Note: the PDK is modified. The flow below ran on ASAP7 with modified .lib files, in which the cells' delays, pin capacitances and power were randomly rescaled. The results are therefore not those of the original ASAP7. The other PDK files (.lef, .gds, wire RC) are unchanged.

$ cat config.mk
export PLATFORM = asap7
export DESIGN_NAME = mem_access_unit
export DESIGN_NICKNAME = d
export VERILOG_FILES = /design/src/rtl/mem_access_pkg.sv /design/src/rtl/lane_unit.sv /design/src/rtl/mem_access_unit.sv
export SDC_FILE = /design/constraint.sdc
export NUM_CORES = 1
export LEC_CHECK = 0
export ABC_AREA = 1
export BC_NLDM_LIB_FILES = /design/modified/asap7sc7p5t_AO_RVT_FF_nldm_211120.lib /design/modified/asap7sc7p5t_INVBUF_RVT_FF_nldm_220122.lib /design/modified/asap7sc7p5t_OA_RVT_FF_nldm_211120.lib /design/modified/asap7sc7p5t_SIMPLE_RVT_FF_nldm_211120.lib /design/modified/asap7sc7p5t_SEQ_RVT_FF_nldm_220123.lib
export CAP_MARGIN = 20
export CORE_ASPECT_RATIO = 1.2
export CORE_MARGIN = 0.75
export CORE_UTILIZATION = 64
export CORNER = BC
export CTS_CLUSTER_DIAMETER = 50
export DETAILED_ROUTE_END_ITERATION = 16
export DONT_BUFFER_PORTS = 1
export GPL_TIMING_DRIVEN = 0
export PLACE_DENSITY = 0.82
export SETUP_SLACK_MARGIN = 40.0
export SLEW_MARGIN = 10
export SYNTH_ARGS = -nofsm -noshare
export SYNTH_HDL_FRONTEND = slang
export SYNTH_SLANG_ARGS = --single-unit
$ cat constraint.sdc
# times in ps, capacitances in fF
create_clock -name clk -period 335 [get_ports clk]
set_clock_uncertainty 15 [all_clocks]
set_input_delay 33.5 -clock clk [delete_from_list [all_inputs] [get_ports clk]]
set_output_delay 33.5 -clock clk [all_outputs]
set_load 5 [all_outputs]
$ cat src/rtl/mem_access_pkg.sv
// mem_access_pkg: shared encodings and defaults for the memory access unit
package mem_access_pkg;
  localparam int MEM_LATENCY_DEF = 2;
  typedef enum logic [1:0] {
    SZ_WORD = 2'b00,
    SZ_HALF = 2'b01,
    SZ_BYTE = 2'b10,
    SZ_RSVD = 2'b11
  } size_e;
  typedef enum logic [1:0] {IDLE, RD_WAIT, WRITE, DONE} state_e;
endpackage

$ cat src/rtl/lane_unit.sv
// lane_unit: little-endian lane extraction (zero-extended) and sub-word merge
module lane_unit import mem_access_pkg::*; (
  input  logic [31:0] word,
  input  logic [1:0]  addr,
  input  logic [1:0]  size,
  input  logic [31:0] wdata,
  output logic [31:0] extract,
  output logic [31:0] merged
);
  logic [4:0]  sh;
  logic [31:0] m;
  always_comb begin
    sh = size == SZ_BYTE ? {addr, 3'b000} : size == SZ_HALF ? {addr[1], 4'b0000} : 5'd0;
    m = size == SZ_BYTE ? 32'h0000_00ff : size == SZ_HALF ? 32'h0000_ffff : 32'hffff_ffff;
    extract = (word >> sh) & m;
    merged = (word & ~(m << sh)) | ((wdata & m) << sh);
  end
endmodule

$ cat src/rtl/mem_access_unit.sv
// mem_access_unit: req/done load/store responder with read-modify-write sub-word stores
module mem_access_unit import mem_access_pkg::*; #(
  parameter int MEM_LATENCY = MEM_LATENCY_DEF
) (
  input  logic        clk,
  input  logic        reset,
  input  logic        req,
  input  logic        we_req,
  input  logic [1:0]  size,
  input  logic [31:0] addr,
  input  logic [31:0] wdata,
  output logic        busy,
  output logic        done,
  output logic        err,
  output logic [31:0] rdata,
  output logic [31:0] mem_addr,
  output logic        mem_wr,
  output logic [31:0] mem_wdata,
  input  logic [31:0] mem_rdata
);
  localparam int CW = MEM_LATENCY > 1 ? $clog2(MEM_LATENCY + 1) : 1;
  state_e      state_q, state_d;
  logic [CW-1:0] cnt_q, cnt_d;
  logic        we_q, we_d, busy_q, busy_d, done_q, done_d, err_q, err_d, mem_wr_q, mem_wr_d;
  logic [1:0]  size_q, size_d, off_q, off_d;
  logic [31:0] wdata_q, wdata_d, rdata_q, rdata_d, mem_addr_q, mem_addr_d, mem_wdata_q, mem_wdata_d;
  logic [31:0] extract, merged;
  logic        bad;
  lane_unit u_lane (
    .word(mem_rdata),
    .addr(off_q),
    .size(size_q),
    .wdata(wdata_q),
    .extract(extract),
    .merged(merged)
  );
  assign bad = size == SZ_RSVD || (size == SZ_HALF && addr[0]) || (size == SZ_WORD && |addr[1:0]);
  always_comb begin
    state_d = state_q;
    cnt_d = cnt_q;
    we_d = we_q;
    size_d = size_q;
    off_d = off_q;
    wdata_d = wdata_q;
    busy_d = busy_q;
    done_d = 1'b0;
    err_d = 1'b0;
    rdata_d = rdata_q;
    mem_addr_d = mem_addr_q;
    mem_wr_d = 1'b0;
    mem_wdata_d = mem_wdata_q;
    case (state_q)
      IDLE: if (req) begin
        we_d = we_req;
        size_d = size;
        off_d = addr[1:0];
        wdata_d = wdata;
        mem_addr_d = {addr[31:2], 2'b00};
        busy_d = 1'b1;
        if (bad) begin
          state_d = DONE;
          done_d = 1'b1;
          err_d = 1'b1;
        end else if (we_req && size == SZ_WORD) begin
          state_d = WRITE;
          mem_wr_d = 1'b1;
          mem_wdata_d = wdata;
        end else begin
          state_d = RD_WAIT;
          cnt_d = CW'(MEM_LATENCY - 1);
        end
      end
      RD_WAIT: if (|cnt_q) cnt_d = cnt_q - CW'(1);
      else if (we_q) begin
        state_d = WRITE;
        mem_wr_d = 1'b1;
        mem_wdata_d = merged;
      end else begin
        state_d = DONE;
        done_d = 1'b1;
        rdata_d = extract;
      end
      WRITE: begin
        state_d = DONE;
        done_d = 1'b1;
      end
      DONE: begin
        state_d = IDLE;
        busy_d = 1'b0;
      end
    endcase
  end
  always_ff @(posedge clk) begin
    if (reset) begin
      state_q <= IDLE;
      cnt_q <= '0;
      we_q <= 1'b0;
      size_q <= 2'b00;
      off_q <= 2'b00;
      wdata_q <= '0;
      busy_q <= 1'b0;
      done_q <= 1'b0;
      err_q <= 1'b0;
      rdata_q <= '0;
      mem_addr_q <= '0;
      mem_wr_q <= 1'b0;
      mem_wdata_q <= '0;
    end else begin
      state_q <= state_d;
      cnt_q <= cnt_d;
      we_q <= we_d;
      size_q <= size_d;
      off_q <= off_d;
      wdata_q <= wdata_d;
      busy_q <= busy_d;
      done_q <= done_d;
      err_q <= err_d;
      rdata_q <= rdata_d;
      mem_addr_q <= mem_addr_d;
      mem_wr_q <= mem_wr_d;
      mem_wdata_q <= mem_wdata_d;
    end
  end
  assign busy = busy_q;
  assign done = done_q;
  assign err = err_q;
  assign rdata = rdata_q;
  assign mem_addr = mem_addr_q;
  assign mem_wr = mem_wr_q;
  assign mem_wdata = mem_wdata_q;
endmodule

$ cat asap7_excerpts/config.mk
# From asap7/config.mk (excerpt)
# The design's config.mk overrides what is set with ?=.
export DONT_USE_CELLS          = *x1p*_ASAP7* *xp*_ASAP7*
export DONT_USE_CELLS          += SDF* ICG*
export PLACE_DENSITY ?= 0.60
export MIN_ROUTING_LAYER       ?= M2
export MIN_CLK_ROUTING_LAYER   ?= M4
export MAX_ROUTING_LAYER       ?= M7
$ cat asap7_excerpts/tech.lef
# From asap7/lef/asap7_tech_1x_201209.lef (excerpt)
LAYER M2
  TYPE ROUTING ;
  DIRECTION HORIZONTAL ;
  WIDTH 0.018 ;
  PITCH 0.045 0.036 ;
END M2
LAYER M3
  TYPE ROUTING ;
  DIRECTION VERTICAL ;
  PITCH 0.036 ;
  WIDTH 0.018 ;
END M3
LAYER M4
  TYPE ROUTING ;
  DIRECTION HORIZONTAL ;
  PITCH 0.048 ;
  WIDTH 0.024 ;
END M4
LAYER M5
  TYPE ROUTING ;
  DIRECTION VERTICAL ;
  PITCH 0.048 ;
  WIDTH 0.024 ;
END M5
LAYER M6
  TYPE ROUTING ;
  DIRECTION HORIZONTAL ;
  PITCH 0.064 ;
  WIDTH 0.032 ;
END M6
LAYER M7
  TYPE ROUTING ;
  DIRECTION VERTICAL ;
  PITCH 0.064 ;
  WIDTH 0.032 ;
  TYPE ROUTING ;
  DIRECTION VERTICAL ;
END M7
# From asap7/lef/asap7sc7p5t_28_R_1x_220121a.lef (excerpt)
SITE asap7sc7p5t
  CLASS CORE ;
  SIZE 0.054 BY 0.270 ;
END asap7sc7p5t
$ cat asap7_excerpts/setRC.tcl
# From asap7/setRC.tcl (excerpt)
# Resistance in kohm and capacitance in fF, per um of wire. Final timing uses extracted values instead.
set_layer_rc -layer M2 -resistance 4.62311E-02 -capacitance 1.84542E-01
set_layer_rc -layer M3 -resistance 3.63251E-02 -capacitance 1.53955E-01
set_layer_rc -layer M4 -resistance 2.03083E-02 -capacitance 1.89434E-01
set_layer_rc -layer M5 -resistance 1.93005E-02 -capacitance 1.71593E-01
set_layer_rc -layer M6 -resistance 1.18619E-02 -capacitance 1.76146E-01
set_layer_rc -layer M7 -resistance 1.25311E-02 -capacitance 1.47030E-01
set_wire_rc -signal -resistance 3.23151E-02 -capacitance 1.73323E-01
set_wire_rc -clock -resistance 5.13971E-02 -capacitance 1.44549E-01
$ cat asap7_excerpts/modified/cells.lib
/* Modified .lib (not the original ASAP7 values) */
/* An excerpt, not the whole library; the values are the modified ones that the flow read. It holds,
   for a selection of cell families, the type with the most instances after synthesis of the first
   run. It also covers part of the worst setup path after synthesis of the first run. Delay tables
   are given for some arcs of that path, cut to the rows and columns near its slews and loads. The
   other tables are samples, cut to their first index points. Units and nominal conditions, the same
   in each file, are given once. Everything else is left out. */
/* /design/modified/asap7sc7p5t_AO_RVT_FF_nldm_211120.lib (modified) */
library (asap7sc7p5t_AO_RVT_FF_nldm_211120) {
  delay_model : table_lookup;
  capacitive_load_unit (1,ff);
  leakage_power_unit : "1pW";
  time_unit : "1ps";
  voltage_unit : "1V";
  nom_voltage : 0.77;
  lu_table_template (delay_template_7x7_x1) {
    variable_1 : input_net_transition;
    variable_2 : total_output_net_capacitance;
  }
  cell (AO21x1_ASAP7_75t_R) {
    area : 0.08748;
    leakage_power () {
      value : 112.361;
    }
    pin (Y) {
      direction : output;
      function : "(A1 * A2) + (B)";
      timing () {
        related_pin : "A2";
        timing_sense : positive_unate;
        timing_type : combinational;
        cell_fall (delay_template_7x7_x1) {
          index_1 ("10, 20");
          index_2 ("0.72, 1.44");
          values ( \
            "28.1512, 32.2379", \
            "33.0578, 37.2018" \
          );
        }
      }
    }
    pin (A1) {
      direction : input;
      capacitance : 0.620008;
      rise_capacitance : 0.620008;
      fall_capacitance : 0.611597;
    }
    pin (A2) {
      direction : input;
      capacitance : 0.634173;
      rise_capacitance : 0.634173;
      fall_capacitance : 0.634001;
    }
    pin (B) {
      direction : input;
      capacitance : 0.634463;
      rise_capacitance : 0.626818;
      fall_capacitance : 0.634463;
    }
  }
}
/* /design/modified/asap7sc7p5t_INVBUF_RVT_FF_nldm_220122.lib (modified) */
library (asap7sc7p5t_INVBUF_RVT_FF_nldm_211120) {
  lu_table_template (delay_template_7x7_x1) {
    variable_1 : input_net_transition;
    variable_2 : total_output_net_capacitance;
  }
  cell (BUFx2_ASAP7_75t_R) {
    area : 0.0729;
    leakage_power () {
      value : 123.51;
    }
    pin (Y) {
      direction : output;
      function : "A";
    }
    pin (A) {
      direction : input;
      capacitance : 0.657828;
      rise_capacitance : 0.657828;
      fall_capacitance : 0.657445;
    }
  }
  cell (BUFx6f_ASAP7_75t_R) {
    area : 0.1458;
    pin (Y) {
      direction : output;
      function : "A";
      timing () {
        related_pin : "A";
        timing_sense : positive_unate;
        timing_type : combinational;
        cell_rise (delay_template_7x7_x1) {
          index_1 ("20, 40");
          index_2 ("2.88, 5.76, 11.52");
          values ( \
            "18.8072, 20.9101, 24.5074", \
            "23.0792, 25.2411, 28.9285" \
          );
        }
      }
    }
    pin (A) {
      direction : input;
      capacitance : 1.5198;
      rise_capacitance : 1.5198;
      fall_capacitance : 1.51577;
    }
  }
  cell (INVx1_ASAP7_75t_R) {
    area : 0.04374;
    leakage_power () {
      value : 61.3185;
    }
    pin (Y) {
      direction : output;
      function : "!A";
    }
    pin (A) {
      direction : input;
      capacitance : 0.519624;
      rise_capacitance : 0.519595;
      fall_capacitance : 0.519624;
    }
  }
  cell (INVx2_ASAP7_75t_R) {
    area : 0.05832;
    pin (Y) {
      direction : output;
      function : "!A";
      timing () {
        related_pin : "A";
        timing_sense : negative_unate;
        timing_type : combinational;
        cell_rise (delay_template_7x7_x1) {
          index_1 ("10, 20");
          index_2 ("1.44, 2.88");
          values ( \
            "7.97236, 10.8322", \
            "10.4889, 14.3039" \
          );
        }
      }
    }
    pin (A) {
      direction : input;
      capacitance : 1.00354;
      rise_capacitance : 1.00281;
      fall_capacitance : 1.00354;
    }
  }
}
/* /design/modified/asap7sc7p5t_OA_RVT_FF_nldm_211120.lib (modified) */
library (asap7sc7p5t_OA_RVT_FF_nldm_211120) {
  lu_table_template (delay_template_7x7_x1) {
    variable_1 : input_net_transition;
    variable_2 : total_output_net_capacitance;
  }
  power_lut_template (power_template_7x7_x1) {
    variable_1 : input_transition_time;
    variable_2 : total_output_net_capacitance;
  }
  cell (OAI21x1_ASAP7_75t_R) {
    area : 0.11664;
    leakage_power () {
      value : 206.959;
    }
    pin (Y) {
      direction : output;
      function : "(!A1 * !A2) + (!B)";
      timing () {
        related_pin : "A1";
        timing_sense : negative_unate;
        timing_type : combinational;
        cell_rise (delay_template_7x7_x1) {
          index_1 ("5, 10");
          index_2 ("0.72, 1.44");
          values ( \
            "9.3014, 11.6388", \
            "11.138, 13.4388" \
          );
        }
      }
      internal_power () {
        related_pin : "B";
        when : "(!A1 * A2)";
        rise_power (power_template_7x7_x1) {
          index_1 ("5, 10, 20");
          index_2 ("0.72, 1.44, 2.88");
          values ( \
            "0.416948, 0.42501, 0.436223", \
            "0.407289, 0.412154, 0.422433", \
            "0.407404, 0.411096, 0.414943" \
          );
        }
      }
    }
    pin (A1) {
      direction : input;
      capacitance : 0.954192;
      rise_capacitance : 0.954192;
      fall_capacitance : 0.943188;
    }
    pin (A2) {
      direction : input;
      capacitance : 0.830768;
      rise_capacitance : 0.82976;
      fall_capacitance : 0.830768;
    }
    pin (B) {
      direction : input;
      capacitance : 1.06175;
      rise_capacitance : 1.06127;
      fall_capacitance : 1.06175;
    }
  }
}
/* /design/modified/asap7sc7p5t_SIMPLE_RVT_FF_nldm_211120.lib (modified) */
library (asap7sc7p5t_SIMPLE_RVT_FF_nldm_250407) {
  lu_table_template (delay_template_7x7) {
    variable_1 : input_net_transition;
    variable_2 : total_output_net_capacitance;
  }
  power_lut_template (power_template_7x7) {
    variable_1 : input_transition_time;
    variable_2 : total_output_net_capacitance;
  }
  cell (AND3x1_ASAP7_75t_R) {
    area : 0.08748;
    cell_leakage_power : 104.461;
    leakage_power () {
      value : 104.461;
    }
    pin (Y) {
      direction : output;
      function : "(A * B * C)";
      timing () {
        related_pin : "A";
        timing_sense : positive_unate;
        timing_type : combinational;
        cell_rise (delay_template_7x7) {
          index_1 ("5, 10, 20");
          index_2 ("0.72, 1.44");
          values ( \
            "20.3637, 23.6733", \
            "21.9871, 25.2783", \
            "25.2052, 28.5137" \
          );
        }
      }
    }
    pin (A) {
      direction : input;
      capacitance : 0.555324;
      rise_capacitance : 0.554559;
      fall_capacitance : 0.555324;
    }
    pin (B) {
      direction : input;
      capacitance : 0.52058;
      rise_capacitance : 0.52058;
      fall_capacitance : 0.511085;
    }
    pin (C) {
      direction : input;
      capacitance : 0.548604;
      rise_capacitance : 0.548604;
      fall_capacitance : 0.538456;
    }
  }
  cell (NAND2x1_ASAP7_75t_R) {
    area : 0.08748;
    cell_leakage_power : 198.622;
    leakage_power () {
      value : 198.622;
    }
    pin (Y) {
      direction : output;
      function : "(!A) + (!B)";
      internal_power () {
        related_pin : "B";
        rise_power (power_template_7x7) {
          index_1 ("5, 10");
          index_2 ("0.72, 1.44");
          values ( \
            "0.32892, 0.359616", \
            "0.299994, 0.326626" \
          );
        }
      }
    }
    pin (A) {
      direction : input;
      capacitance : 0.981872;
      rise_capacitance : 0.981872;
      fall_capacitance : 0.951232;
    }
    pin (B) {
      direction : input;
      capacitance : 0.9833;
      rise_capacitance : 0.981835;
      fall_capacitance : 0.9833;
    }
  }
  cell (NAND2x2_ASAP7_75t_R) {
    area : 0.1458;
    pin (Y) {
      direction : output;
      function : "(!A) + (!B)";
      timing () {
        related_pin : "B";
        timing_sense : negative_unate;
        timing_type : combinational;
        cell_rise (delay_template_7x7) {
          index_1 ("40, 80, 160");
          index_2 ("2.88, 5.76, 11.52");
          values ( \
            "22.0629, 29.6033, 41.4148", \
            "29.9258, 39.8264, 55.3482", \
            "41.574, 54.7116, 75.2458" \
          );
        }
      }
    }
    pin (A) {
      direction : input;
      capacitance : 1.91017;
      rise_capacitance : 1.91017;
      fall_capacitance : 1.85293;
    }
    pin (B) {
      direction : input;
      capacitance : 2.0218;
      rise_capacitance : 2.01833;
      fall_capacitance : 2.0218;
    }
  }
  cell (NOR2x1_ASAP7_75t_R) {
    area : 0.08748;
    cell_leakage_power : 69.7268;
    leakage_power () {
      value : 69.7268;
    }
    pin (Y) {
      direction : output;
      function : "(!A * !B)";
    }
    pin (A) {
      direction : input;
      capacitance : 1.1766;
      rise_capacitance : 1.13697;
      fall_capacitance : 1.1766;
    }
    pin (B) {
      direction : input;
      capacitance : 1.19253;
      rise_capacitance : 1.19253;
      fall_capacitance : 1.19041;
    }
  }
  cell (NOR2x2_ASAP7_75t_R) {
    area : 0.1458;
    pin (Y) {
      direction : output;
      function : "(!A * !B)";
      timing () {
        related_pin : "A";
        timing_sense : negative_unate;
        timing_type : combinational;
        cell_fall (delay_template_7x7) {
          index_1 ("20, 40, 80, 160");
          index_2 ("2.88, 5.76, 11.52");
          values ( \
            "15.1032, 19.59, 27.5448", \
            "19.4979, 25.3196, 34.7891", \
            "25.348, 33.0086, 45.4269", \
            "33.2819, 43.2557, 59.6865" \
          );
        }
      }
    }
    pin (A) {
      direction : input;
      capacitance : 2.27697;
      rise_capacitance : 2.20188;
      fall_capacitance : 2.27697;
    }
    pin (B) {
      direction : input;
      capacitance : 2.40471;
      rise_capacitance : 2.40471;
      fall_capacitance : 2.40015;
    }
  }
  cell (OR4x1_ASAP7_75t_R) {
    area : 0.10206;
    cell_leakage_power : 126.337;
    leakage_power () {
      value : 126.337;
    }
    pin (Y) {
      direction : output;
      function : "(A) + (B) + (C) + (D)";
      timing () {
        related_pin : "A";
        timing_sense : positive_unate;
        timing_type : combinational;
        cell_rise (delay_template_7x7) {
          index_1 ("5, 10");
          index_2 ("0.72, 1.44, 2.88");
          values ( \
            "10.8746, 13.1199, 17.3309", \
            "12.4284, 14.6764, 18.8997" \
          );
        }
      }
    }
    pin (A) {
      direction : input;
      capacitance : 0.499267;
      rise_capacitance : 0.499267;
      fall_capacitance : 0.498089;
    }
    pin (B) {
      direction : input;
      capacitance : 0.46637;
      rise_capacitance : 0.457629;
      fall_capacitance : 0.46637;
    }
    pin (C) {
      direction : input;
      capacitance : 0.465374;
      rise_capacitance : 0.455746;
      fall_capacitance : 0.465374;
    }
    pin (D) {
      direction : input;
      capacitance : 0.479137;
      rise_capacitance : 0.468669;
      fall_capacitance : 0.479137;
    }
  }
  cell (TIELOx1_ASAP7_75t_R) {
    area : 0.04374;
    cell_leakage_power : 2.93589;
    leakage_power () {
      value : 2.93589;
    }
    pin (L) {
      direction : output;
      function : "0";
    }
  }
  cell (XNOR2x2_ASAP7_75t_R) {
    area : 0.16038;
    cell_leakage_power : 418.329;
    leakage_power () {
      value : 418.329;
    }
    pin (Y) {
      direction : output;
      function : "(A * B) + (!A * !B)";
      timing () {
        related_pin : "A";
        timing_sense : non_unate;
        timing_type : combinational;
        cell_rise (delay_template_7x7) {
          index_1 ("5, 10");
          index_2 ("1.44, 2.88");
          values ( \
            "22.3941, 24.8429", \
            "23.642, 26.0966" \
          );
        }
      }
    }
    pin (A) {
      direction : input;
      capacitance : 1.00648;
      rise_capacitance : 1.00052;
      fall_capacitance : 1.00648;
    }
    pin (B) {
      direction : input;
      capacitance : 0.943336;
      rise_capacitance : 0.943336;
      fall_capacitance : 0.853942;
    }
  }
}
/* /design/modified/asap7sc7p5t_SEQ_RVT_FF_nldm_220123.lib (modified) */
library (asap7sc7p5t_SEQ_RVT_FF_nldm_220123) {
  lu_table_template (delay_template_7x7) {
    variable_1 : input_net_transition;
    variable_2 : total_output_net_capacitance;
  }
  power_lut_template (passive_power_template_7x1) {
    variable_1 : input_transition_time;
  }
  cell (DFFHQNx1_ASAP7_75t_R) {
    area : 0.2916;
    leakage_power () {
      value : 299.889;
    }
    pin (QN) {
      direction : output;
      function : "IQN";
      timing () {
        related_pin : "CLK";
        timing_sense : non_unate;
        timing_type : rising_edge;
        cell_rise (delay_template_7x7) {
          index_1 ("5, 10");
          index_2 ("2.88, 5.76, 11.52, 23.04");
          values ( \
            "61.6727, 74.8918, 98.0313, 142.12", \
            "63.9047, 77.1535, 100.312, 144.384" \
          );
        }
      }
    }
    pin (CLK) {
      direction : input;
      capacitance : 0.51679;
      rise_capacitance : 0.512275;
      fall_capacitance : 0.51679;
      internal_power () {
        when : "(!D * !QN)";
        fall_power (passive_power_template_7x1) {
          index_1 ("5, 10, 20");
          values ( \
            "0.664244, 0.658882, 0.65411" \
          );
        }
      }
    }
    pin (D) {
      direction : input;
      capacitance : 0.615136;
      rise_capacitance : 0.615136;
      fall_capacitance : 0.613063;
    }
    ff (IQN,IQNN) {
      clocked_on : "CLK";
      next_state : "!D";
    }
  }
}
# results with the modified .lib
Use of the excerpt's cells after synthesis of the first run:

Cells by type
* INVx1: count 283, total area 12.378 um^2
* OAI21x1: count 228, total area 26.594 um^2
* NAND2x1: count 195, total area 17.059 um^2
* DFFHQNx1: count 139, total area 40.532 um^2
* BUFx2: count 116, total area 8.456 um^2
* NOR2x1: count 48, total area 4.199 um^2
* AO21x1: count 42, total area 3.674 um^2
* INVx2: count 26, total area 1.516 um^2
* OR4x1: count 9, total area 0.919 um^2
* AND3x1: count 9, total area 0.787 um^2
* NAND2x2: count 5, total area 0.729 um^2
* NOR2x2: count 5, total area 0.729 um^2
* BUFx6f: count 3, total area 0.437 um^2
* XNOR2x2: count 1, total area 0.160 um^2
* TIELOx1: count 1, total area 0.044 um^2
* other types (13): count 100, total area 11.431 um^2
* total: count 1210, total area 129.645 um^2

Slew, load and delay along the worst setup path after synthesis of the first run:

Ideal clock, no wire load.

* path kind: reg2reg
* clock arrival at the launching flip-flop: 0.0 ps

Arc by arc
* DFFHQNx1: timing arc CLK -> QN, transitions rise -> rise, input slew 0.0 ps, fanout 6, output load 6.10 fF, arc delay 74.0 ps
* NOR2x2: timing arc A -> Y, transitions rise -> fall, input slew 63.6 ps, fanout 7, output load 7.58 fF, arc delay 33.4 ps
* NAND2x2: timing arc B -> Y, transitions fall -> rise, input slew 40.1 ps, fanout 10, output load 7.38 fF, arc delay 33.0 ps
* NOR2x2: timing arc B -> Y, transitions rise -> fall, input slew 42.7 ps, fanout 9, output load 8.08 fF, arc delay 27.9 ps
* INVx4: timing arc A -> Y, transitions fall -> rise, input slew 34.2 ps, fanout 6, output load 6.95 fF, arc delay 19.2 ps
* BUFx6f: timing arc A -> Y, transitions rise -> rise, input slew 23.7 ps, fanout 10, output load 9.82 fF, arc delay 24.3 ps
* NAND2x1: timing arc B -> Y, transitions rise -> fall, input slew 16.7 ps, fanout 1, output load 0.63 fF, arc delay 8.8 ps
* AO21x1: timing arc A2 -> Y, transitions fall -> fall, input slew 13.8 ps, fanout 1, output load 1.00 fF, arc delay 31.6 ps
* INVx2: timing arc A -> Y, transitions fall -> rise, input slew 16.9 ps, fanout 1, output load 0.62 fF, arc delay 7.7 ps

* arrival time: 259.9 ps
* data required time: 297.9 ps
* setup slack: 38.0 ps

# results with the modified .lib
==> results.txt, run 1 <==
- The flow ran to the end, but the final reports show violations.
- Violated checks: negative hold slack
- By count the netlist is led by INVx1 (283), OAI21x1 (228), NAND2x1 (195).
* Type of the worst min-delay path: in2reg
- Global-route wire length before repair: 5260 um
- The floorplan step defined a die boundary enclosing ~250 um^2.
- Measured against its own limit, the worst slew margin works out to 78.1%.
* Worst hold-check slack: -0.728 ps
- Max-cap violations in this run came to 0.
* Peak supply drop: 4.73 mV
- Fin worst setup slack: 43.0 ps
* Cell taking the most area after synthesis: DFFHQNx1
- The total count of max-transition violations in the final report came to 0.
- Count leader, synth: INVx1
- Flop2flop setup slack: 43 ps
- Synthesis produced 1,210 cells.
- Fin nets: 1,648
- In this run the remaining antenna-violating nets after routing total 0.
- Each instance of the synthesized netlist takes up on average 0.107 um^2.
- Of all nets on the critical path, the largest fanout is 10.
- After synthesis, the largest family of logic cells by area is compound AO/OA/AOI/OAI gates.
- STA classifies the critical path endpoint as a flop.
* Crit path time final: about 290 ps
- After clock tree synthesis, the clock-pin slew on the worst setup and hold paths is between 15 and 20 ps.
- Remaining design rule violation count: 0
- Of the available clock period, the critical path in the final layout requires 87.2%.
- The number of clock buffers added by TritonCTS is 17.
* Total of fill cells in the finished design: around 850
- Power spread over the standard cell area amounts to between 10,000 and 15,000 mW/mm^2.
- At the end of routability-driven placement, the weighted congestion stood at about 0.63.
- Detailed placer's ending HPWL: 2330 um
- The first routing iteration left 178 violations.
- Compound-cell area share of the yosys netlist: 29.6%
- The via count of the first global-routing pass was a little over 10,000.
- Grt total ovfl: 0
- Final setup fails: 0
* FF+latch area: between 40 and 50 um^2
- Critical hold path startpoint: mem_rdata[14]
- Entering global routing, the biggest net connects 17 pins.
- Boundary Pins: between 200 and 250
* Chip Height: 17.1 um
- Final wirelength: 3480 um
- The clock passes through at most 2 buffers.
- CTS HTree Levels: 4
- Kind of start point of the critical path: flop
- Yosys attributes the largest share of cell area to DFFHQNx1 (31%), OAI21x1 (21%), NAND2x1 (13%).
* Synthesis-to-finish area growth: 24.7%
- The synthesized netlist devotes 0% of its cell area to adder and majority cells.
* CP arrival: between 300 and 400 ps
* Cell count of the worst hold path: 8
- Setup repair after global routing missed its margin: yes
* Number of optimization iterations in the first detailed-route pass: 4
- For this run, the number of Yosys warnings is 1.
* Yosys cell types: 28
* WL per Instance: 2.08 um
* Post-synthesis simple-gate area fraction: 19.7%
- Fmax achieved: 3420 MHz
- For the pin with the worst max-slew slack, the measured transition is 70.0 ps.
- Vias post-DR: roughly 11,000
* FF-to-FF End: mem_wdata[23]
- Worst path required time: 400 ps
- Measured along the x axis, the die boundary spans 14.5 um.
- After floorplanning, the core was sized to cover 199 um^2.
- The startpoint identified for the worst register-to-register timing path is size_q[1].
- Count of antenna diodes in the layout: 0
- Share of flip-flops with an asynchronous set or reset: 0%
* Area fraction of the dominant cell type after synthesis: 31.3%
- Vias per Instance: 6.72
- Clock tree from TritonCTS: done
- Input and output buffers added on the ports amount to 0.
- The worst setup path is of the reg2reg kind.
- Multi-input combinational cell area: 64.3 um^2
- Post-synthesis sequential area ratio: a little under a third
- For this design the static power due to leakage is 198 nW.
- Timing analysis after detailed placement gives a worst setup slack of 19.9 ps.
- Site row count: 57
* Worst reg2reg path depth: 10
- Leading register cell type out of synthesis: DFFHQNx1
- The worst hold path terminates at mem_wdata[14].
* Post-synthesis share of cell area spent on xor and xnor gates: 0.247%
- Effective utilization at floorplan: 65.0%
- Root buffer cell: BUFx4
* Total number of clock tree sinks: 139
- Synthesis-stage register bit count: about 140
- Cells with a size suffix above 1 make up roughly two fifths of the layout.
- Total negative slack: 0 ps
- The cell area that synthesis handed to floorplanning was about 130 um^2.
- The number of hold violations in the final report was 2.
* Total track usage: 17.0%
- Clock Latency Late Sink: 83 ps
-- how the worst max path moves through the flow --
stage               start             to  cells after the start
3_5_place_dp   state_q[0]      rdata[27]                      8
4_1_cts        state_q[0]      rdata[27]                      8
2_1_floorplan  state_q[0]      rdata[26]                      8
3_3_place_gp   state_q[0]      rdata[26]                      8
5_1_grt         size_q[1]  mem_wdata[23]                     10
6_report        size_q[1]  mem_wdata[23]                     10
-- metrics by stage --
step           power (W)  std cells  utilization (%)  area, um^2
6_report         0.00218       1673             81.1         162
5_1_grt          0.00223       1673             81.1         162
4_1_cts          0.00213       1634             79.5         159
3_5_place_dp     0.00143       1325             66.7         133
3_3_place_gp     0.00143       1325             66.7         133
2_1_floorplan    0.00136       1211                -         130
-- critical path, stage by stage (launching register included) --
cell,delay (ps)
DFFHQNx2,71
INVx3,15
NAND2x1,22
NOR2x1,39
BUFx3,42
OAI21x1,21
OAI21x1,14
OAI21x1,16
INVx1,11
OAI21x1,11
INVx1,9
-- layout by cell type, fill, tap and decap left out, drive strengths merged --
cell     Yosys  routed
INV        312     324
OR4          9       9
XOR2         1       1
NOR3         2       2
AND2         2       2
NAND2      200     200
TIELO        1       2
AO21        42      42
OAI22        1       1
XNOR2        1       1
NOR2        53      53
DFFHQN     139     139
AND3         9       9
BUF        138     472
CKINVDC      0       2
OR2          2       2
NAND3        2       2
OAI21      228     228
OA211       68      68
-- registers in the layout, indices dropped and copies added (netlist names) --
name / count
off_q: 2
cnt_q: 2
mem_addr: 30
rdata: 32
mem_wr: 1
state_q: 2
err: 1
we_q: 1
size_q: 2
busy: 1
mem_wdata: 32
wdata_q: 32
done: 1
-- cells by family (layout without fill, tap and decap cells) --
group	Yosys count	in the layout
buffers and inverters	450	798
AO/OA/AOI/OAI	339	339
AND/OR/NAND/NOR	279	279
flip-flops	139	139
XOR/XNOR	2	2
other	1	2
-- layout make-up --
type / instances / share of cell area (%)
Buffer: 138 / 6.72
Clock buffer: 18 / 2.23
Clock inverter: 14 / 0.974
Inverter: 312 / 8.75
Multi-Input combinational cell: 620 / 39.7
Sequential cell: 139 / 25.1
Tap cell: 114 / 2.06
Tie cell: 2 / 0.0541
Timing Repair Buffer: 316 / 14.4
-- per-layer routing --
layer / up-vias / global-route usage, % / wire (um)
M4: 150 / 4.66 / 445
M5: 0 / 4.99 / 138
M6: 0 / 0 / 0
M1: 4298 / - / -
M2: 5802 / 35.4 / 1070
M7: - / 0 / 0
M3: 992 / 37.5 / 1820
-- repair_timing --
action                     in CTS  in global routing
gates resized for setup         3                 10
setup buffers                   4                  8
setup endpoints to repair      53                 67
hold buffers                  273                 31
pin swaps                       2                  5
hold endpoints to repair      138                 34
-- report_power, final --
group	internal, W	switching (W)	leakage, nW
sequential	0.000671	0.0000453	45.3
clock	0.000349	0.000277	6.42
combinational	0.000355	0.000485	146
No activity file was read; power rests on OpenSTA's default activity.
==> inputs of run 2 (changes only) <==
--- a/config.mk
+++ b/config.mk
@@ -7,16 +7,16 @@
 export LEC_CHECK = 0
 export ABC_AREA = 1
 export BC_NLDM_LIB_FILES = /design/modified/asap7sc7p5t_AO_RVT_FF_nldm_211120.lib /design/modified/asap7sc7p5t_INVBUF_RVT_FF_nldm_220122.lib /design/modified/asap7sc7p5t_OA_RVT_FF_nldm_211120.lib /design/modified/asap7sc7p5t_SIMPLE_RVT_FF_nldm_211120.lib /design/modified/asap7sc7p5t_SEQ_RVT_FF_nldm_220123.lib
+export BUFFER_PORTS_ARGS = -buffer_cell BUFx2_ASAP7_75t_R
 export CAP_MARGIN = 20
 export CORE_ASPECT_RATIO = 1.2
 export CORE_MARGIN = 0.75
-export CORE_UTILIZATION = 64
+export CORE_UTILIZATION = 61
 export CORNER = BC
 export CTS_CLUSTER_DIAMETER = 50
 export DETAILED_ROUTE_END_ITERATION = 16
-export DONT_BUFFER_PORTS = 1
 export GPL_TIMING_DRIVEN = 0
-export PLACE_DENSITY = 0.82
+export PLACE_DENSITY = 0.88
 export SETUP_SLACK_MARGIN = 40.0
 export SLEW_MARGIN = 10
 export SYNTH_ARGS = -nofsm -noshare
==> constraint.sdc (replaced) <==
# times in ps, capacitances in fF
create_clock -name clk -period 350 [get_ports clk]
set_clock_uncertainty 15 [all_clocks]
set_input_delay 35 -clock clk [delete_from_list [all_inputs] [get_ports clk]]
set_output_delay 35 -clock clk [all_outputs]
set_load 5 [all_outputs]
# results with the modified .lib
==> results.txt, run 2 (synthesis results as in run 1) <==
- The run finished with clean final reports.
* Root buffer cell: BUFx4
- The total of buffers placed on input and output ports was 199 (+199).
- The switching share of total power came to 37.7% (+0.71 points).
* Crit path buf inv count: 3 (-1)
- The number of hold violations in the final report is 0 (-2).
- STA classifies the critical path startpoint as a flop.
- The number of setup violations in the final report is 0 (unchanged).
- The placement row count was 58 (+1.8%).
- Clock Latency Late Sink: 84 ps (about the same)
- FF-to-FF End: rdata[27]
- The core outline area came to 208 um^2 (+4.3%).
- In this run the worst setup path begins at state_q[0].
- Total track usage: 16.5% (-0.50 points)
- Global-route wire length before repair: 5320 um (+1.1%)
- The largest net degree at the start of global routing was 17 (unchanged).
- Tcrit/Tclk final: 87.2% (about the same)
- In this run the worst hold path is classified as in2reg.
- Number of optimization iterations in the first detailed-route pass: 4 (unchanged)
- The library cell used most frequently in the layout, excluding fill and tap cells, is BUFx2.
* Clock tree from TritonCTS: done
- The net switching component of the power came to 0.000806 W (-0.14%).
- The library cells used most frequently in the layout, excluding fill and tap cells, are BUFx2 (503), INVx1 (283), OAI21x1 (228).
- Ordered list of cells on the worst path: NOR2x2 > NAND2x2 > NOR2x2 > INVx4 > BUFx6f > NAND2x1 > AO21x1 > INVx2
* Setup repair after global routing missed its margin: no
* Final weighted congestion in routability-driven placement: 0.644 (+1.8%)
* Transition at the pin with the smallest max-transition slack: 68.1 ps (-1.86 ps)
- The design internal power is 0.00133 W (-3.1%).
* Most numerous cell on the critical path: NOR2x2
- The horizontal extent of the die came to 14.8 um (+2.2%).
- Part of the power in the clock network: 29.2% (+0.5 points)
- Worst relative slew slack: 78.7% (+0.58 points)
- TritonCTS Buffers: 17 (unchanged)
- Delay of the slowest cell on the worst path: 80 ps (+8 ps)
- Detailed placer's ending HPWL: 2420 um (+4.0%)
- The post-detailed-route DRC marker count came to 0 (unchanged).
- Last element of the critical path: rdata[27]
- Grt total ovfl: 0 (unchanged)
- The ratio of total power to cell area was 12,700 mW/mm^2 (-5.9%).
- Combinational cell fraction of total power: 38.9% (+0.4 points)
* Clock-pin slew of the registers on the worst-case setup and hold paths: 17 ps (+2 ps)
- The total routed wirelength came to 3430 um (-1.4%).
* Pre-CTS setup slack: 24.7 ps (+4.84 ps)
* Worst reg2reg path depth: 8 (-2)
- Fin worst setup slack: 44.9 ps (+1.89 ps)
* CTS HTree Levels: 4 (unchanged)
- Worst Setup End Kind: flop
* Count of antenna diodes in the layout: 0 (unchanged)
- The average wire per standard cell was 1.96 um (-5.7%).
- The arrival time at the worst endpoint was 362 ps (+5 ps).
- The share of power burned in registers was 32.0% (-0.8 points).
* Total negative slack: 0 ps (unchanged)
- Crit path max-delay family: simple AND/OR/NAND/NOR gates
- Flop2flop setup slack: 45 ps (+2 ps)
- Starting DRT DRC Count: 216 (+21%)
- Total number of clock tree sinks: 139 (unchanged)
* Chip Height: 17.5 um (+2.2%)
- Die Area: 259 um^2 (+4.5%)
- Clock tree buffer depth: 2 (unchanged)
* CP max FO: 10 (unchanged)
- The post-layout net count came to 1,722 (+4.5%).
- Via count of the first global-routing pass: 10,900 (+6.1%)
- The number of maximum-capacitance violations came to 0 (unchanged).
- Vias per Instance: 6.55 (-2.6%)
- The depth of the critical timing path with buffers and inverters included came to 8 (-2).
- The number of top-level pins is 202 (unchanged).
- Effective utilization at floorplan: 62.3% (-2.7 points)
- The final critical path time including I/O delays and setup is 305 ps (+13.1 ps).
* Number of slew-limit violations in the final report: 0 (unchanged)
- Standby leakage power: 203 nW (+2.7%)
- Worst path required time: 407 ps (+7 ps)
* Share of final-layout standard cells stronger than drive strength 1: 41.5% (+2.8 points)
- The post-route antenna net violation count is 0 (unchanged).
* Fmax achieved: 3280 MHz (-4.3%)
- The worst register-to-register path begins at state_q[0].
- Peak supply drop: 4.61 mV (-2.6%)
- From synthesis to final layout, the design area changed by 29.9%.
- Cell with the largest stage delay on the worst path: DFFHQNx2
* Worst setup path category: reg2reg
- The vias after detailed routing is 11,400 (+1.8%).
## run 2: cell count changes in the layout (fill, tap and decap cells not counted), sizes merged
cell,before,now
BUF,472,545
CKINVDC,2,9
INV,324,318
## run 2: worst min path at each step
stage,from,cells past startpoint,end,slack [ps]
global route,mem_rdata[30],7,rdata[14],2
global placement,cnt_q[1],1,cnt_q[1],43
CTS,mem_rdata[30],8,mem_wdata[30],0.3
detailed placement,cnt_q[1],1,cnt_q[1],45
floorplan,size[0],2,err,27
finish,mem_rdata[24],8,mem_wdata[24],0.4
## run 2: worst min-delay path: cells and delay by family
family,cells,cell delay [ps]
buffers and inverters,4,44
AOI/OAI and AO/OA,4,38
## run 2: routing by layer
metal | vias to the layer above | track usage, % | share of wire, % | routed length, um
M1 | 4446 | - | - | -
M6 | 0 | 0 | 0 | 0
M4 | 169 | 4.58 | 13 | 459
M2 | 5850 | 33.7 | 31 | 1050
M7 | - | 0 | 0 | 0
M5 | 0 | 4.98 | 4.3 | 149
M3 | 984 | 36.7 | 52 | 1770
## run 2: power groups by stage
stage / sequential (W) / clock [W] / combinational (W)
after floorplan: 0.000695 / 0 / 0.000608
after global placement: 0.000700 / 0 / 0.000749
after detailed placement: 0.000700 / 0 / 0.000756
after CTS: 0.000682 / 0.000622 / 0.000813
after global routing: 0.000686 / 0.000642 / 0.000861
final: 0.000683 / 0.000624 / 0.000830
## run 2: final cells by class
cell class	count	area (um^2)
flip-flops and latches	139	40.6
clock inverters	15	3.48
inverters	312	14.1
well taps	116	3.38
fillers	859	39.6
tie cells	2	0.0875
multi-input cells	620	64.3
clock buffers	17	3.37
repair buffers	390	28.5
plain buffers	138	10.7
## run 2: per-stage QoR
| stage | cells | hold WS, ps | power [W] | util, % | cell area (um^2) |
|---|---|---|---|---|---|
| detailed placement | 1526 | 44.6 | 0.00146 | 70.9 | 148 |
| floorplan | 1211 | 26.7 | 0.00130 | - | 130 |
| CTS | 1747 | 0.299 | 0.00212 | 80.9 | 168 |
| global route | 1749 | 1.56 | 0.00219 | 81.0 | 168 |
| finish | 1749 | 0.410 | 0.00214 | 81.0 | 168 |
| global placement | 1526 | 43.4 | 0.00145 | 70.9 | 148 |
## run 2: what timing repair did
action / in CTS / in global routing
hold endpoints to repair: 137 / 0
gates resized for setup: 1 / 3
setup buffers: 1 / 2
pin swaps: 1 / 0
hold buffers: 188 / 0
setup endpoints to repair: 21 / 21
==> inputs of run 3 (changes only) <==
--- a/config.mk
+++ b/config.mk
@@ -7,14 +7,14 @@
 export LEC_CHECK = 0
 export ABC_AREA = 1
 export BC_NLDM_LIB_FILES = /design/modified/asap7sc7p5t_AO_RVT_FF_nldm_211120.lib /design/modified/asap7sc7p5t_INVBUF_RVT_FF_nldm_220122.lib /design/modified/asap7sc7p5t_OA_RVT_FF_nldm_211120.lib /design/modified/asap7sc7p5t_SIMPLE_RVT_FF_nldm_211120.lib /design/modified/asap7sc7p5t_SEQ_RVT_FF_nldm_220123.lib
-export BUFFER_PORTS_ARGS = -buffer_cell BUFx2_ASAP7_75t_R
 export CAP_MARGIN = 20
 export CORE_ASPECT_RATIO = 1.2
 export CORE_MARGIN = 0.75
-export CORE_UTILIZATION = 61
+export CORE_UTILIZATION = 69
 export CORNER = BC
 export CTS_CLUSTER_DIAMETER = 50
 export DETAILED_ROUTE_END_ITERATION = 16
+export DONT_BUFFER_PORTS = 1
 export GPL_TIMING_DRIVEN = 0
 export PLACE_DENSITY = 0.88
 export SETUP_SLACK_MARGIN = 40.0
# results with the modified .lib
==> results.txt, run 3 (synthesis results as in run 1) <==
- Highest-count cells in the layout ignoring fill and taps: BUFx2 (410), INVx1 (284), OAI21x1 (228)
* Total track usage: 18.4% (+1.9 points)
* Horizontal die dimension: 14.0 um (-5.4%)
* Worst relative slew slack: 79.1% (+0.35 points)
- Cell with the largest stage delay on the worst path: DFFHQNx1
- The largest fanout of any net on the critical path is 10 (unchanged).
- Transition at the pin with the smallest max-transition slack: 67.0 ps (-1.13 ps)
- Final setup fails: 0 (unchanged)
- The initial cell density of the core is 70.0% (+7.7 points).
- The part of the cycle the worst path needs is 88.2% (+1.0 points).
* Kind of start point of the critical path: flop
- The largest stage delay on the critical path is 69 ps (-11 ps).
- The flow ran to the end, and the final reports show no timing, DRC or antenna violations.
* Final weighted congestion in routability-driven placement: 0.591 (-8.2%)
- Clock-pin slew of the registers on the worst-case setup and hold paths: 17 ps (about the same)
* Worst Setup End Kind: flop
- The fraction of layout cells with a size suffix above 1 came to 38.0% (-3.4 points).
* FF+latch area: 40.6 um^2 (about the same)
- Standby leakage power: 198 nW (-2.7%)
- CP arrival: 364 ps (+2 ps)
- The length of the first detailed-routing pass in iterations is 4 (unchanged).
* Total number of clock tree sinks: 139 (unchanged)
- Pin count of the biggest net entering global routing: 17 (unchanged)
- The worst-case clock buffer depth is 2 (unchanged).
* Detailed placer's ending HPWL: 2300 um (-5.0%)
- The number of top-level pins came to 202 (unchanged).
- The min-delay analysis places its worst path in the category in2reg.
* Worst setup path category: reg2reg
* Global-route wire length before repair: 5310 um (-0.24%)
- The post-layout net count is 1,636 (-5.0%).
* Total negative slack: 0 ps (unchanged)
* Site row count: 55 (-5.2%)
* Number of slew-limit violations in the final report: 0 (unchanged)
- Count of antenna diodes in the layout: 0 (unchanged)
* TritonCTS Buffers: 17 (unchanged)
- The final critical path time including I/O delays and setup is 309 ps (+3.53 ps).
* Final wirelength: 3630 um (+6.0%)
- Setup repair after global routing could not meet its margin everywhere.
- The die span in y was 16.5 um (-5.5%).
- The average wire per standard cell came to 2.19 um (+12%).
- The total congestion overflow was 0 (unchanged).
* Vias per Instance: 6.94 (+5.9%)
* Via count of the first global-routing pass: 10,600 (-3.1%)
* Multi-input combinational cell area: 64.3 um^2 (unchanged)
* Total power density per cell area: 13,300 mW/mm^2 (+5.0%)
- # port buffers: 0 (-100%)
* Fmax achieved: 3240 MHz (-1.1%)
- The signal on the critical path passes through INVx1 > NAND3x2 > BUFx2 > AND3x1 > BUFx2 > OAI21x1 > NAND2x1 > NAND2x1 > INVx2.
- Most common cell after layout, fill and taps aside: BUFx2
- Total chip power: 0.00214 W (+0.14%)
* Root buffer cell: BUFx4
- Starting DRT DRC Count: 172 (-20%)
- MaxCap Viol Count: 0 (unchanged)
- CTS HTree Levels: 4 (unchanged)
- Remaining design rule violation count: 0 (unchanged)
- The count of fill cells added during filler insertion is 670 (-22%).
- The full die area is 231 um^2 (-11%).
* Clock Latency Late Sink: 83 ps (about the same)
- TritonCTS built the clock tree.
- Vias post-DR: 11,500 (+0.31%)
- The core outline area was 185 um^2 (-11%).
- The data required time of the worst path is 405 ps (about the same).
* Peak supply drop: 5.33 mV (+16%)
- Final hold violations: 0 (unchanged)
- From synthesis to final layout, the design area changed by 23.9%.
* Number of nets still failing antenna checks after routing: 0 (unchanged)
[run 3: cell count changes in the layout (fill, tap and decap cells not counted), moves of 2 or more]
cell	change
INVx2	+2
CKINVDCx5p33	-3
INVx4	-4
INVx5	+4
BUFx2	-93
BUFx12	+3
CKINVDCx10	-2
BUFx3	+7
[run 3: final timing paths]
| check | depth (start not counted) | slack, ps | start | end |
|---|---|---|---|---|
| min reg2reg | 1 | 47 | cnt_q[1] | cnt_q[1] |
| max reg2reg | 9 | 41 | off_q[0] | rdata[11] |
| max | 9 | 41 | off_q[0] | rdata[11] |
| min | 6 | 0.8 | mem_rdata[5] | rdata[5] |
[run 3: report_power, final]
part	internal, W	switching, W	total [W]
clock network	0.000371	0.000261	0.000632
logic	0.000347	0.000475	0.000822
registers	0.000642	0.0000440	0.000686
total	0.00136	0.000780	0.00214
[run 3: routing by layer]
| layer | track usage (%) | wire length (um) | vias up |
|---|---|---|---|
| M5 | 5.80 | 187 | 3 |
| M7 | 0 | 0 | - |
| M3 | 42.1 | 1930 | 1078 |
| M4 | 5.32 | 478 | 200 |
| M1 | - | - | 4274 |
| M2 | 36.0 | 1040 | 5930 |
| M6 | 0 | 2 | 0 |
[run 3: area by class of cell]
| type | count | area share (%) |
|---|---|---|
| multi-input combinational | 620 | 40.0 |
| buffer | 138 | 6.68 |
| inverter | 312 | 8.79 |
| clock buffer | 20 | 2.53 |
| sequential | 139 | 25.2 |
| tie | 2 | 0.0544 |
| tap | 110 | 2.00 |
| clock inverter | 11 | 0.862 |
| timing repair buffer | 304 | 13.8 |
[run 3: worst max-delay path: cells and delay by family (launching register included)]
family                 cells  cell delay [ps]
buffers and inverters      4              100
AO/OA/AOI/OAI              1               10
AND/OR/NAND/NOR            4               98
flip-flops                 1               69
[run 3: timing repair]
action | in CTS | in global routing
gates resized for setup | 1 | 5
endpoints found under the hold margin | 138 | 41
setup buffers | 0 | 6
pin swaps | 0 | 3
setup endpoints to repair | 22 | 58
hold buffers | 271 | 27
[run 3: metrics by stage]
stage / hold slack (ps) / instance area (um^2) / setup WS (ps) / instances / util, %
after floorplan: 26.7 / 130 / 53.0 / 1211 / -
after global placement: 28.7 / 133 / 25.3 / 1321 / 71.7
after detailed placement: 29.4 / 133 / 24.6 / 1321 / 71.7
after CTS: -9.42 / 158 / 40.6 / 1623 / 85.4
after global routing: 0.506 / 161 / 37.7 / 1656 / 86.7
final: 0.757 / 161 / 41.4 / 1656 / 86.7
